--- src/rtl/hazard_pkg.sv ---
// Shared encodings and helpers for the D-stage hazard controller.
// Holds TUSE/TNEW codes, the MDU state enum and default cycle counts.
package hazard_pkg;

    localparam logic [1:0] TUSE_0    = 2'd0;
    localparam logic [1:0] TUSE_1    = 2'd1;
    localparam logic [1:0] TUSE_2    = 2'd2;
    localparam logic [1:0] TUSE_NONE = 2'd3;

    localparam logic [1:0] TNEW_0 = 2'd0;
    localparam logic [1:0] TNEW_1 = 2'd1;
    localparam logic [1:0] TNEW_2 = 2'd2;

    localparam int MULT_CYCLES_DEF = 5;
    localparam int DIV_CYCLES_DEF  = 10;
    localparam int CNT_W           = 4;

    typedef enum logic {
        IDLE = 1'b0,
        BUSY = 1'b1
    } md_state_e;

    // One source operand against the producers in E and M.
    function automatic logic src_hazard(
        input logic [4:0] addr,
        input logic [1:0] tuse,
        input logic [4:0] e_wa,
        input logic [1:0] e_tnew,
        input logic [4:0] m_wa,
        input logic [1:0] m_tnew
    );
        logic w_e;
        logic w_m;
        w_e = (addr == e_wa) && (tuse < e_tnew);
        w_m = (addr == m_wa) && (tuse < m_tnew);
        return (tuse != TUSE_NONE) && (addr != 5'd0)
            && (w_e || w_m);
    endfunction

endpackage

--- src/rtl/md_timer.sv ---
// MDU occupancy sequencer: counts E-stage busy cycles for mult/div
// and pulses done on the last busy cycle.
module md_timer
    import hazard_pkg::*;
#(
    parameter int MULT_CYCLES = MULT_CYCLES_DEF,
    parameter int DIV_CYCLES  = DIV_CYCLES_DEF
) (
    input  logic             i_clk,
    input  logic             i_rst_n,
    input  logic             i_start,
    input  logic             i_is_div,
    output logic             o_busy,
    output logic             o_done,
    output logic [CNT_W-1:0] o_cnt
);

    localparam logic [CNT_W-1:0] MULT_LD = CNT_W'(MULT_CYCLES);
    localparam logic [CNT_W-1:0] DIV_LD  = CNT_W'(DIV_CYCLES);

    md_state_e        r_state;
    logic [CNT_W-1:0] r_cnt;
    logic             r_busy;
    logic             r_done;
    logic [CNT_W-1:0] w_load;

    assign w_load = i_is_div ? DIV_LD : MULT_LD;

    // done is registered one cycle early so it lands on cnt == 1.
    always_ff @(posedge i_clk) begin
        if (!i_rst_n) begin
            r_state <= IDLE;
            r_cnt   <= '0;
            r_busy  <= 1'b0;
            r_done  <= 1'b0;
        end else begin
            unique case (r_state)
                IDLE: begin
                    if (i_start) begin
                        r_state <= BUSY;
                        r_cnt   <= w_load;
                        r_busy  <= 1'b1;
                        r_done  <= (w_load == CNT_W'(1));
                    end
                end
                BUSY: begin
                    r_cnt  <= r_cnt - CNT_W'(1);
                    r_done <= (r_cnt == CNT_W'(2));
                    if (r_cnt == CNT_W'(1)) begin
                        r_state <= IDLE;
                        r_busy  <= 1'b0;
                        r_done  <= 1'b0;
                    end
                end
                default: begin
                    r_state <= IDLE;
                    r_busy  <= 1'b0;
                    r_done  <= 1'b0;
                end
            endcase
        end
    end

    assign o_busy = r_busy;
    assign o_done = r_done;
    assign o_cnt  = r_cnt;

endmodule

--- src/rtl/md_hazard_ctrl.sv ---
// D-stage stall/flush controller: register hazards against E/M
// plus MDU occupancy hazards, driving F/D hold and D/E bubble.
module md_hazard_ctrl
    import hazard_pkg::*;
#(
    parameter int MULT_CYCLES = MULT_CYCLES_DEF,
    parameter int DIV_CYCLES  = DIV_CYCLES_DEF
) (
    input  logic       clk,
    input  logic       reset,
    input  logic [4:0] D_rs_addr,
    input  logic [4:0] D_rt_addr,
    input  logic [1:0] D_rs_tuse,
    input  logic [1:0] D_rt_tuse,
    input  logic       D_is_md,
    input  logic [4:0] E_wa,
    input  logic [4:0] M_wa,
    input  logic [1:0] E_tnew,
    input  logic [1:0] M_tnew,
    input  logic       E_md_start,
    input  logic       E_md_is_div,
    output logic       stall,
    output logic       d2e_clear,
    output logic       md_busy,
    output logic       md_done,
    output logic       hilo_we
);

    logic             w_rs_hz;
    logic             w_rt_hz;
    logic             w_md_hz;
    logic             w_hz;
    logic             w_busy;
    logic             w_done;
    logic [CNT_W-1:0] w_cnt;

    md_timer #(
        .MULT_CYCLES (MULT_CYCLES),
        .DIV_CYCLES  (DIV_CYCLES)
    ) u_timer (
        .i_clk    (clk),
        .i_rst_n  (reset),
        .i_start  (E_md_start),
        .i_is_div (E_md_is_div),
        .o_busy   (w_busy),
        .o_done   (w_done),
        .o_cnt    (w_cnt)
    );

    assign w_rs_hz = src_hazard(D_rs_addr, D_rs_tuse,
                                E_wa, E_tnew, M_wa, M_tnew);
    assign w_rt_hz = src_hazard(D_rt_addr, D_rt_tuse,
                                E_wa, E_tnew, M_wa, M_tnew);
    assign w_md_hz = D_is_md && (w_busy || E_md_start);

    // All hazard sources collapse into one stall; reset masks it.
    assign w_hz = reset && (w_rs_hz || w_rt_hz || w_md_hz);

    assign stall     = w_hz;
    assign d2e_clear = w_hz;
    assign md_busy   = w_busy;
    assign md_done   = w_done;
    assign hilo_we   = w_done;

    logic w_unused;
    assign w_unused = ^w_cnt;

endmodule

--- config.mk ---
export PLATFORM = asap7
export DESIGN_NAME = md_hazard_ctrl
export DESIGN_NICKNAME = d
export VERILOG_FILES = /design/src/rtl/hazard_pkg.sv /design/src/rtl/md_timer.sv /design/src/rtl/md_hazard_ctrl.sv
export SDC_FILE = /design/constraint.sdc
export NUM_CORES = 1
export LEC_CHECK = 0
export BUFFER_PORTS_ARGS = -buffer_cell BUFx2_ASAP7_75t_R
export CAP_MARGIN = 20
export CORE_AREA = 1 1 6 6.2
export CORNER = BC
export CTS_CLUSTER_DIAMETER = 30
export DETAILED_ROUTE_END_ITERATION = 10
export DIE_AREA = 0 0 7 7.2
export PLACE_DENSITY = 0.77
export SLEW_MARGIN = 30
export SYNTH_ARGS = -nofsm -noshare
export SYNTH_HDL_FRONTEND = slang
export SYNTH_SLANG_ARGS = --single-unit
--- constraint.sdc ---
# times in ps, capacitances in fF
create_clock -name clk -period 190 [get_ports clk]
set_input_delay 0 -clock clk [delete_from_list [all_inputs] [get_ports clk]]
set_output_delay 0 -clock clk [all_outputs]
set_load 5 [all_outputs]
==> flow_summary.yaml, run 1 <==
global_routing:
  grt_start_max_net_pins: 11
  grt_usage: 0.0639
  overflow: 0
  first_global_vias: 1021
  grt_pass1_wl_um: 398
critical_path:
  rr_worst_depth: 5
  crit_fanout: 3
  end_kind: "output port"
  r2r-start: "u_timer.r_state$_SDFF_PN0_"
  ff2ff_setup_slack_ps: 54
  max_stage_delay_ps: 35
  critical_path_class: "reg -> out"
  crit_required_ps: 190
  startpoint_type: "flip-flop"
  slowest_stage: "DFFHQNx1"
  critPathArrivalTime_ps: 141
  regToRegEndpoint: "u_timer.o_busy$_SDFFE_PN0P_"
  path_cells: "INVx1 > OA211x2 > OR3x2 > BUFx2"
synth:
  synth_cells: 93
  synth_common_cells: "19 x XNOR2x2, 14 x INVx1, 8 x OA21x2"
  synth_ff_type: "DFFHQNx1"
  ys_ff_latch: 7
  yosysTopAreaCell: "XNOR2x2"
  synthArstFlopShare: 0
  synth_fp_nets: 126
  yosysMostFrequentCell: "XNOR2x2"
  ys_top_cells_by_area: "XNOR2x2 27%, DFFHQNx1 18%, OA21x2 7.3%"
  postSynthAreaPerCell_um2: 0.120
  syn-cell-area_um2: 11.2
  yosysUniqueCellTypes: 21
  synth_top_area_share: 0.273
  synth_warnings: 1
  ys_seq_area_frac: 0.183
floorplan:
  die_area_um2: 50.4
  core_area_um2: 24.1
  die_y_um: 7.20
  start_util: 0.462
  row_count: 18
  die_x_um: 7
  pin_count: 38
power_and_ir_drop:
  p_per_area_nw_per_um2: 14100
  switchingPower_uw: 64.0
  p_comb_frac: 0.461
  leakage_nw: 9.68
  swShare: 0.299
  max-vdd-ir-drop_uv: 6770
  intPower_uw: 150
  pwr-share-clk: 0.223
  power.total_uw: 214
  power.share.sequential: 0.316
routing:
  drt-initial-drc-count: 19
  ant_nets: 0
  drc: 0
  vias: 998
  vias_per_cell: 5.91
  first_pass_iters: 2
  routed_wl_um: 243
  drt-wirelength-per-cell_um: 1.44
timing:
  period_minus_slack_ps: 141
  fin_setup_tns_ps: 0
  rsz0062_at_grt: "no"
  hold_ws_ps: 4.05
  drv_slew: 0
  post-route-period-util: 0.741
  fmax_ghz: 7.11
  hold_viol: 0
  worst_pin_slew_ps: 46.1
  skew_ps: 1.06
  slew_headroom: 0.856
  setup_violations: 0
final_layout:
  area_growth_pct: 35.7
  antenna_cells: 0
  fin_cells: 169
  drive_gt1_frac: 0.609
  fin_nets: 167
place:
  dp_cells: 163
  routabilityCongestion: 0.496
  dp.final_hpwl_um: 217
  port_buffers: 37
status:
  status: "finished clean"
cts:
  clock_latency_ps: 27
  path_clk_slew_ps: 10
  post-cts-setup-buffers: 0
  tritoncts: "done"
  clk_path_buf_depth: 2
  ctsHtreeMaxLevel: 1
  clockRootBuffer: "BUFx2"
  cts_inserted_buffers: 3
  cts.sinks: 7
min_path:
  min_path_type: "in -> reg"
  min_to: "u_timer.o_cnt[3]$_SDFFE_PN0P_"
  hold_depth: 3
  timing.hold.worst.start: "reset"
flow_run:
  cap_violations: 0
sequential cells by signal, summed over array words and instances (netlist names):
register and count:
u_timer.r_state 1, u_timer.o_busy 1, u_timer.o_cnt 4, u_timer.o_done 1
critical path: cells and delay by family (launching register included):
kind                   cells  cell delay (ps)
AND/OR/NAND/NOR            1               25
buffers and inverters      2               30
flip-flops                 1               35
AO/OA/AOI/OAI              1               23
cells by family (layout without fill, tap and decap cells):
logic type	Yosys count	count (layout)	share of synthesized area
and+or+nand+nor	24	24	0.201
AOI/OAI and AO/OA	24	24	0.246
buffers and inverters	18	58	0.0810
xor gates and xnor gates	20	20	0.289
DFF	7	7	0.183
per-stage QoR:
step	setup WS, ps	util	instance area (um2)
global placement	53.4	0.609	14.7
floorplan	37.8	-	11.2
detailed placement	50.6	0.609	14.7
global route	44.5	0.627	15.1
CTS	47.9	0.627	15.1
finish	49.3	0.627	15.1
final cells by class:
class / count / area, um2
Fill cell: 143 / 9.01
Multi-Input combinational cell: 68 / 8.21
Timing Repair Buffer: 40 / 2.93
Sequential cell: 7 / 2.04
Tap cell: 36 / 1.05
Inverter: 14 / 0.612
Clock buffer: 4 / 0.292
metal layers:
metal / routed length, um / up-vias / GRT usage / part of all wire
M1: - / 406 / - / -
M2: 85 / 504 / 0.118 / 0.35
M3: 107 / 63 / 0.117 / 0.44
M4: 23 / 25 / 0.0320 / 0.095
M5: 27 / 0 / 0.0508 / 0.11
M6: 0 / 0 / 0 / 0
M7: 0 / - / 0 / 0
what timing repair did:
item,4_1_cts,5_1_grt
gates resized for setup,0,0
hold endpoints to repair,6,0
setup endpoints to repair,0,0
hold buffers,2,0
worst max path at each step:
stage                     cells after the start                             to                           from  slack (ps)
after floorplan                               5    u_timer.o_busy$_SDFFE_PN0P_     u_timer.r_state$_SDFF_PN0_          38
after global placement                        4  u_timer.o_cnt[2]$_SDFFE_PN0P_  u_timer.o_cnt[0]$_SDFFE_PN0P_          53
after detailed placement                      5    u_timer.o_busy$_SDFFE_PN0P_     u_timer.r_state$_SDFF_PN0_          51
after CTS                                     4                      d2e_clear    u_timer.o_busy$_SDFFE_PN0P_          48
after global routing                          4                      d2e_clear    u_timer.o_busy$_SDFFE_PN0P_          44
final                                         4                          stall    u_timer.o_busy$_SDFFE_PN0P_          49
power by group through the flow:
stage	logic [mW]	clock network, mW	registers, mW
after CTS	0.0987	0.0487	0.0675
after global routing	0.102	0.0516	0.0678
final	0.0986	0.0476	0.0676
after detailed placement	0.0976	0	0.0690
after global placement	0.0969	0	0.0689
after floorplan	0.0703	0	0.0679
cells in the final DEF (no fill, tap or decap):
cell and instances:
AND2x2 3, AND3x1 7, AND4x1 5, AO21x1 3, AO221x1 1, AO22x1 4, AO32x1 1, AO33x2 1
BUFx2 43, BUFx3 1, DFFHQNx1 7, INVx1 14, NAND2x1 2, NOR2x1 2, OA211x2 5, OA21x2 8
OAI22x1 1, OR3x1 2, OR3x2 1, OR5x1 2, XNOR2x1 1, XNOR2x2 19
Power figures use the tool's default switching activity.
==> run 2, diff against run 1 <==
--- a/config.mk
+++ b/config.mk
@@ -5,14 +5,15 @@
 export SDC_FILE = /design/constraint.sdc
 export NUM_CORES = 1
 export LEC_CHECK = 0
+export ABC_AREA = 1
 export BUFFER_PORTS_ARGS = -buffer_cell BUFx2_ASAP7_75t_R
 export CAP_MARGIN = 20
-export CORE_AREA = 1 1 6 6.2
+export CORE_AREA = 1 1 6.5 6.7
 export CORNER = BC
 export CTS_CLUSTER_DIAMETER = 30
 export DETAILED_ROUTE_END_ITERATION = 10
-export DIE_AREA = 0 0 7 7.2
-export PLACE_DENSITY = 0.77
+export DIE_AREA = 0 0 7.5 7.7
+export PLACE_DENSITY = 0.76
 export SLEW_MARGIN = 30
 export SYNTH_ARGS = -nofsm -noshare
 export SYNTH_HDL_FRONTEND = slang
==> constraint.sdc (replaced) <==
# times in ps, capacitances in fF
create_clock -name clk -period 115 [get_ports clk]
set_input_delay 0 -clock clk [delete_from_list [all_inputs] [get_ports clk]]
set_output_delay 0 -clock clk [all_outputs]
set_load 5 [all_outputs]
==> run 2 against run 1 <==
  * The flow now finishes with violations (setup timing)
  * Count of clock-buffer cells in the layout is the same
  * Via count increased by 13%
  * Routed wire length grew 22%
  * Clock skew is 0.51 ps higher
  * Critical path type is now reg -> reg
  * Largest cell class unchanged
==> flow_summary.yaml, run 2 <==
status:
  violations: "setup timing"
  status: "finished, violations left"
synth:
  synth_cells: 116
  synth_warnings: 1
  synth_ff_type: "DFFHQNx1"
  ys_top_cells_by_area: "DFFHQNx1 16%, XOR2x2 13%, NAND2x1 11%"
  ys_ff_latch: 7
  postSynthAreaPerCell_um2: 0.113
  synthArstFlopShare: 0
  yosysUniqueCellTypes: 27
  synth_fp_nets: 149
  synth_top_area_share: 0.156
  syn-cell-area_um2: 13.1
  yosysTopAreaCell: "DFFHQNx1"
  yosysMostFrequentCell: "NAND2x1"
  ys_seq_area_frac: 0.156
  synth_common_cells: "16 x NAND2x1, 14 x INVx1, 14 x NOR2x1"
timing:
  skew_ps: 1.57
  hold_viol: 0
  post-route-period-util: 1.15
  slew_headroom: 0.910
  drv_slew: 0
  setup_violations: 9
  period_minus_slack_ps: 132
  fin_setup_tns_ps: -105
  fmax_ghz: 7.59
  rsz0062_at_grt: "yes"
  layout_setup_ws_ps: -16.8
  worst_pin_slew_ps: 28.9
power_and_ir_drop:
  intPower_uw: 270
  max-vdd-ir-drop_uv: 13800
  power.share.sequential: 0.269
  pwr-share-clk: 0.200
  leakage_nw: 12.4
  p_per_area_nw_per_um2: 21900
  power.total_uw: 415
  switchingPower_uw: 145
  p_comb_frac: 0.531
  swShare: 0.350
cts:
  clock_latency_ps: 28
  clk_path_buf_depth: 2
  path_clk_slew_ps: 12
  ctsHtreeMaxLevel: 1
  cts.sinks: 7
  tritoncts: "done"
  clockRootBuffer: "BUFx2"
  cts_inserted_buffers: 3
place:
  dp.final_hpwl_um: 248
  port_buffers: 37
  dp_cells: 202
  dpl_worst_slack_ps: -23.1
  routabilityCongestion: 0.496
global_routing:
  grt_pass1_wl_um: 477
  first_global_vias: 1205
  grt_start_max_net_pins: 6
  overflow: 0
  grt_usage: 0.0634
critical_path:
  crit_fanout: 4
  end_kind: "flip-flop"
  critical_path_class: "reg -> reg"
  cpMostUsedCell: "OA21x2"
  critPathArrivalTime_ps: 153
  crit_required_ps: 137
  startpoint_type: "flip-flop"
  path_cells: "INVx4 > OR2x6 > INVx5 > NOR2x2 > OA21x2 > OA21x2"
  max_stage_delay_ps: 49
  slowest_stage: "DFFHQNx2"
routing:
  drt-m2-wl_um: 109
  drt-wirelength-per-cell_um: 1.40
  wl_m4_um: 26
  vias_per_cell: 5.30
  ant_nets: 0
  drc: 0
  wl_m3_um: 138
  vias: 1124
  routed_wl_um: 296
  drt-initial-drc-count: 18
  first_pass_iters: 2
final_layout:
  nFillCells: 151
  fin_cells: 212
  area_growth_pct: 44.3
  final_cell_mix: "41 x BUFx2, 16 x NAND2x1, 16 x BUFx3"
  largest_register_ffs: 4
  fin_nets: 206
  drive_gt1_frac: 0.564
  layout_commonest_cell: "BUFx2"
  antenna_cells: 0
floorplan:
  die_area_um2: 57.8
  core_area_um2: 29.5
  start_util: 0.445
  die_x_um: 7.50
  row_count: 20
  die_y_um: 7.70
  pin_count: 38
min_path:
  min_path_type: "in -> reg"
flow_run:
  cap_violations: 0
## run 2: worst paths after layout
path	start	to	cells after the start	slack (ps)
max reg2reg	u_timer.r_state$_SDFF_PN0_	u_timer.o_cnt[3]$_SDFFE_PN0P_	6	-17
min reg2reg	u_timer.o_busy$_SDFFE_PN0P_	u_timer.o_busy$_SDFFE_PN0P_	3	58
min	reset	u_timer.o_cnt[1]$_SDFFE_PN0P_	3	1
max	u_timer.r_state$_SDFF_PN0_	u_timer.o_cnt[3]$_SDFFE_PN0P_	6	-17
## run 2: metrics by stage
stage               instance area [um2]  hold slack [ps]   util
CTS                                18.6             1.07  0.633
finish                             18.9             1.14  0.642
floorplan                          13.2          0.00838      -
global placement                   17.8             19.7  0.605
detailed placement                 17.8             20.1  0.605
global route                       18.9            0.990  0.642
## run 2: critical path, delay by kind of cell, from the launching register on
family                 cells  cell delay, ps
DFF                        1              49
AOI/OAI and AO/OA          2              31
and+or+nand+nor            2              27
buffers and inverters      2              17
## run 2: logic make-up after synthesis
family                    after synthesis  share of synthesized area
buffers and inverters                  21                     0.0845
DFF                                     7                      0.156
AOI/OAI and AO/OA                      24                      0.214
xor gates and xnor gates               18                      0.221
and+or+nand+nor                        46                      0.325
## run 2: area by class of cell
type | instances | area, um2 | share of cell area
timing repair buffer | 54 | 4.24 | 0.224
tap | 40 | 1.17 | 0.0617
multi-input combinational | 88 | 10.1 | 0.536
sequential | 7 | 2.06 | 0.109
inverter | 19 | 1.02 | 0.0540
clock buffer | 4 | 0.292 | 0.0154
## run 2: layer usage
metal  part of all wire  GRT usage  vias up
M4                0.088     0.0311       23
M5                0.071     0.0281        0
M1                    -          -      485
M2                 0.37      0.125      558
M3                 0.47      0.125       58
M6                    0          0        0
M7                    0          0        -
## run 2: repair_timing
action | in CTS | in global routing
pin swaps | 1 | 4
endpoints found under the setup margin | 9 | 9
setup buffers | 3 | 3
resized for setup | 5 | 3
hold endpoints to repair | 6 | 0
hold buffers | 2 | 0
cloned | 0 | 0
## run 2: power by group through the flow
stage / sequential [mW] / combinational [mW] / clock [mW]
after floorplan: 0.116 / 0.134 / 0
after global placement: 0.113 / 0.205 / 0
after detailed placement: 0.114 / 0.206 / 0
after CTS: 0.111 / 0.216 / 0.0834
after global routing: 0.112 / 0.229 / 0.0870
final: 0.112 / 0.220 / 0.0830
==> run 3, diff against run 2 <==
--- a/config.mk
+++ b/config.mk
@@ -5,15 +5,14 @@
 export SDC_FILE = /design/constraint.sdc
 export NUM_CORES = 1
 export LEC_CHECK = 0
-export ABC_AREA = 1
 export BUFFER_PORTS_ARGS = -buffer_cell BUFx2_ASAP7_75t_R
 export CAP_MARGIN = 20
-export CORE_AREA = 1 1 6.5 6.7
+export CORE_AREA = 1 1 6.2 6.4
 export CORNER = BC
 export CTS_CLUSTER_DIAMETER = 30
 export DETAILED_ROUTE_END_ITERATION = 10
-export DIE_AREA = 0 0 7.5 7.7
-export PLACE_DENSITY = 0.76
+export DIE_AREA = 0 0 7.2 7.4
+export PLACE_DENSITY = 0.75
 export SLEW_MARGIN = 30
 export SYNTH_ARGS = -nofsm -noshare
 export SYNTH_HDL_FRONTEND = slang
==> run 3 against run 2 <==
  * The flow still finishes with violations (setup timing)
  * Critical path depth fell by 2
  * Register-to-register slack got worse by 4 ps
  * Global-route usage rose by 0.23 points
  * Via count fell by 8.1%
  * Non-clock buffer count fell by 5
  * Combinational power fell by 17%
  * Final cell count fell by 15%
==> flow_summary.yaml, run 3 (synthesis results as in run 1) <==
timing:
  worst_pin_slew_ps: 32.1
  setup_violations: 9
  rsz0062_at_grt: "yes"
  layout_setup_ws_ps: -21.8
  hold_viol: 0
  fmax_ghz: 7.31
  period_minus_slack_ps: 137
  slew_headroom: 0.900
  skew_ps: 1.12
  fin_setup_tns_ps: -130
  drv_slew: 0
  hold_ws_ps: 2.81
  post-route-period-util: 1.19
final_layout:
  layout_commonest_cell: "BUFx2"
  largest_register_ffs: 4
  final-seq-area_um2: 2.06
  area_growth_pct: 46.0
  multi_input_comb_area_um2: 8.33
  nFillCells: 167
  final_core_util: 0.619
  antenna_cells: 0
  fin_nets: 176
  drive_gt1_frac: 0.669
  final_cell_mix: "41 x BUFx2, 19 x XNOR2x2, 12 x INVx1"
  fin_area_um2: 16.3
  fin_cells: 180
min_path:
  min_path_type: "in -> reg"
critical_path:
  regToRegEndpoint: "u_timer.o_cnt[2]$_SDFFE_PN0P_"
  critical_path_class: "reg -> out"
  startpoint_type: "flip-flop"
  crit_required_ps: 115
  crit_fanout: 3
  critPathArrivalTime_ps: 137
  end_kind: "output port"
  crit_path_end: "d2e_clear"
  rr_worst_depth: 5
  startpoint: "u_timer.o_busy$_SDFFE_PN0P_"
  ff2ff_setup_slack_ps: -21
  r2r-start: "u_timer.r_state$_SDFF_PN0_"
floorplan:
  die_x_um: 7.20
  start_util: 0.424
  core_area_um2: 26.3
  pin_count: 38
  die_y_um: 7.40
  die_area_um2: 53.3
  row_count: 19
routing:
  routed_wl_um: 264
  drt-wirelength-per-cell_um: 1.47
  drc: 0
  vias: 1033
  drt-initial-drc-count: 21
  vias_per_cell: 5.74
  ant_nets: 0
  first_pass_iters: 2
place:
  routabilityCongestion: 0.503
  dpl_worst_slack_ps: -27.1
  dp.final_hpwl_um: 226
  place_area_um2: 15.4
  dp_cells: 172
  port_buffers: 37
cts:
  tritoncts: "done"
  clockRootBuffer: "BUFx2"
  clock_latency_ps: 27
  cts.sinks: 7
  cts_inserted_buffers: 3
  ctsHtreeMaxLevel: 1
  path_clk_slew_ps: 10
  clk_path_buf_depth: 2
global_routing:
  grt_usage: 0.0657
  grt_pass1_wl_um: 437
  overflow: 0
  first_global_vias: 1085
  grt_start_max_net_pins: 6
power_and_ir_drop:
  max-vdd-ir-drop_uv: 14900
  p_per_area_nw_per_um2: 22900
  leakage_nw: 10.8
  power.total_uw: 374
status:
  status: "finished, violations left"
  violations: "setup timing"
flow_run:
  cap_violations: 0
-- run 3: cell types whose count changed in the layout (fill, tap and decap cells not counted), moves of 3 or more --
cell,change
NOR2x1,-12
NAND2x1,-16
XOR2x2,-11
AND4x1,+5
OA211x2,+5
AOI211x1,-3
INVx2,-4
AO21x1,-3
AO22x1,+4
BUFx3,-6
AOI21x1,-3
XNOR2x2,+13
-- run 3: how the worst min path moves through the flow --
stage | from | end | slack [ps] | cells after the start
after floorplan | E_md_is_div | u_timer.o_cnt[2]$_SDFFE_PN0P_ | 13 | 2
after global placement | reset | u_timer.o_cnt[1]$_SDFFE_PN0P_ | 21 | 2
after detailed placement | reset | u_timer.o_cnt[1]$_SDFFE_PN0P_ | 21 | 2
after CTS | reset | u_timer.o_cnt[3]$_SDFFE_PN0P_ | 2 | 3
after global routing | reset | u_timer.o_cnt[3]$_SDFFE_PN0P_ | 2 | 3
final | reset | u_timer.o_cnt[3]$_SDFFE_PN0P_ | 3 | 3
-- run 3: layout make-up --
type                            instances  share of cell area
Multi-Input combinational cell         68               0.511
Inverter                               14              0.0394
Tap cell                               38              0.0680
Sequential cell                         7               0.126
Clock buffer                            4              0.0179
Timing Repair Buffer                   49               0.237
-- run 3: repair_timing --
| item | 4_1_cts | 5_1_grt |
|---|---|---|
| endpoints found under the setup margin | 9 | 9 |
| endpoints found under the hold margin | 4 | 0 |
| hold buffers | 2 | 0 |
| pin swaps | 7 | 0 |
| setup buffers | 2 | 1 |
| gates resized for setup | 6 | 0 |
-- run 3: layer usage --
layer | routed length [um] | track usage
M4 | 25 | 0.0303
M7 | 0 | 0
M5 | 25 | 0.0402
M6 | 0 | 0
M3 | 116 | 0.125
M2 | 96 | 0.129
-- run 3: critical path: stages, from the launching register on --
cell      delay, ps
DFFHQNx1         38
INVx2             8
OA211x2          22
OR3x2            24
BUFx3            17
-- run 3: power by group --
group | total, mW | leakage [nW] | internal, mW | switching [mW]
sequential | 0.112 | 1.16 | 0.104 | 0.00809
clock | 0.0786 | 0.174 | 0.0457 | 0.0329
combinational | 0.183 | 9.46 | 0.112 | 0.0708
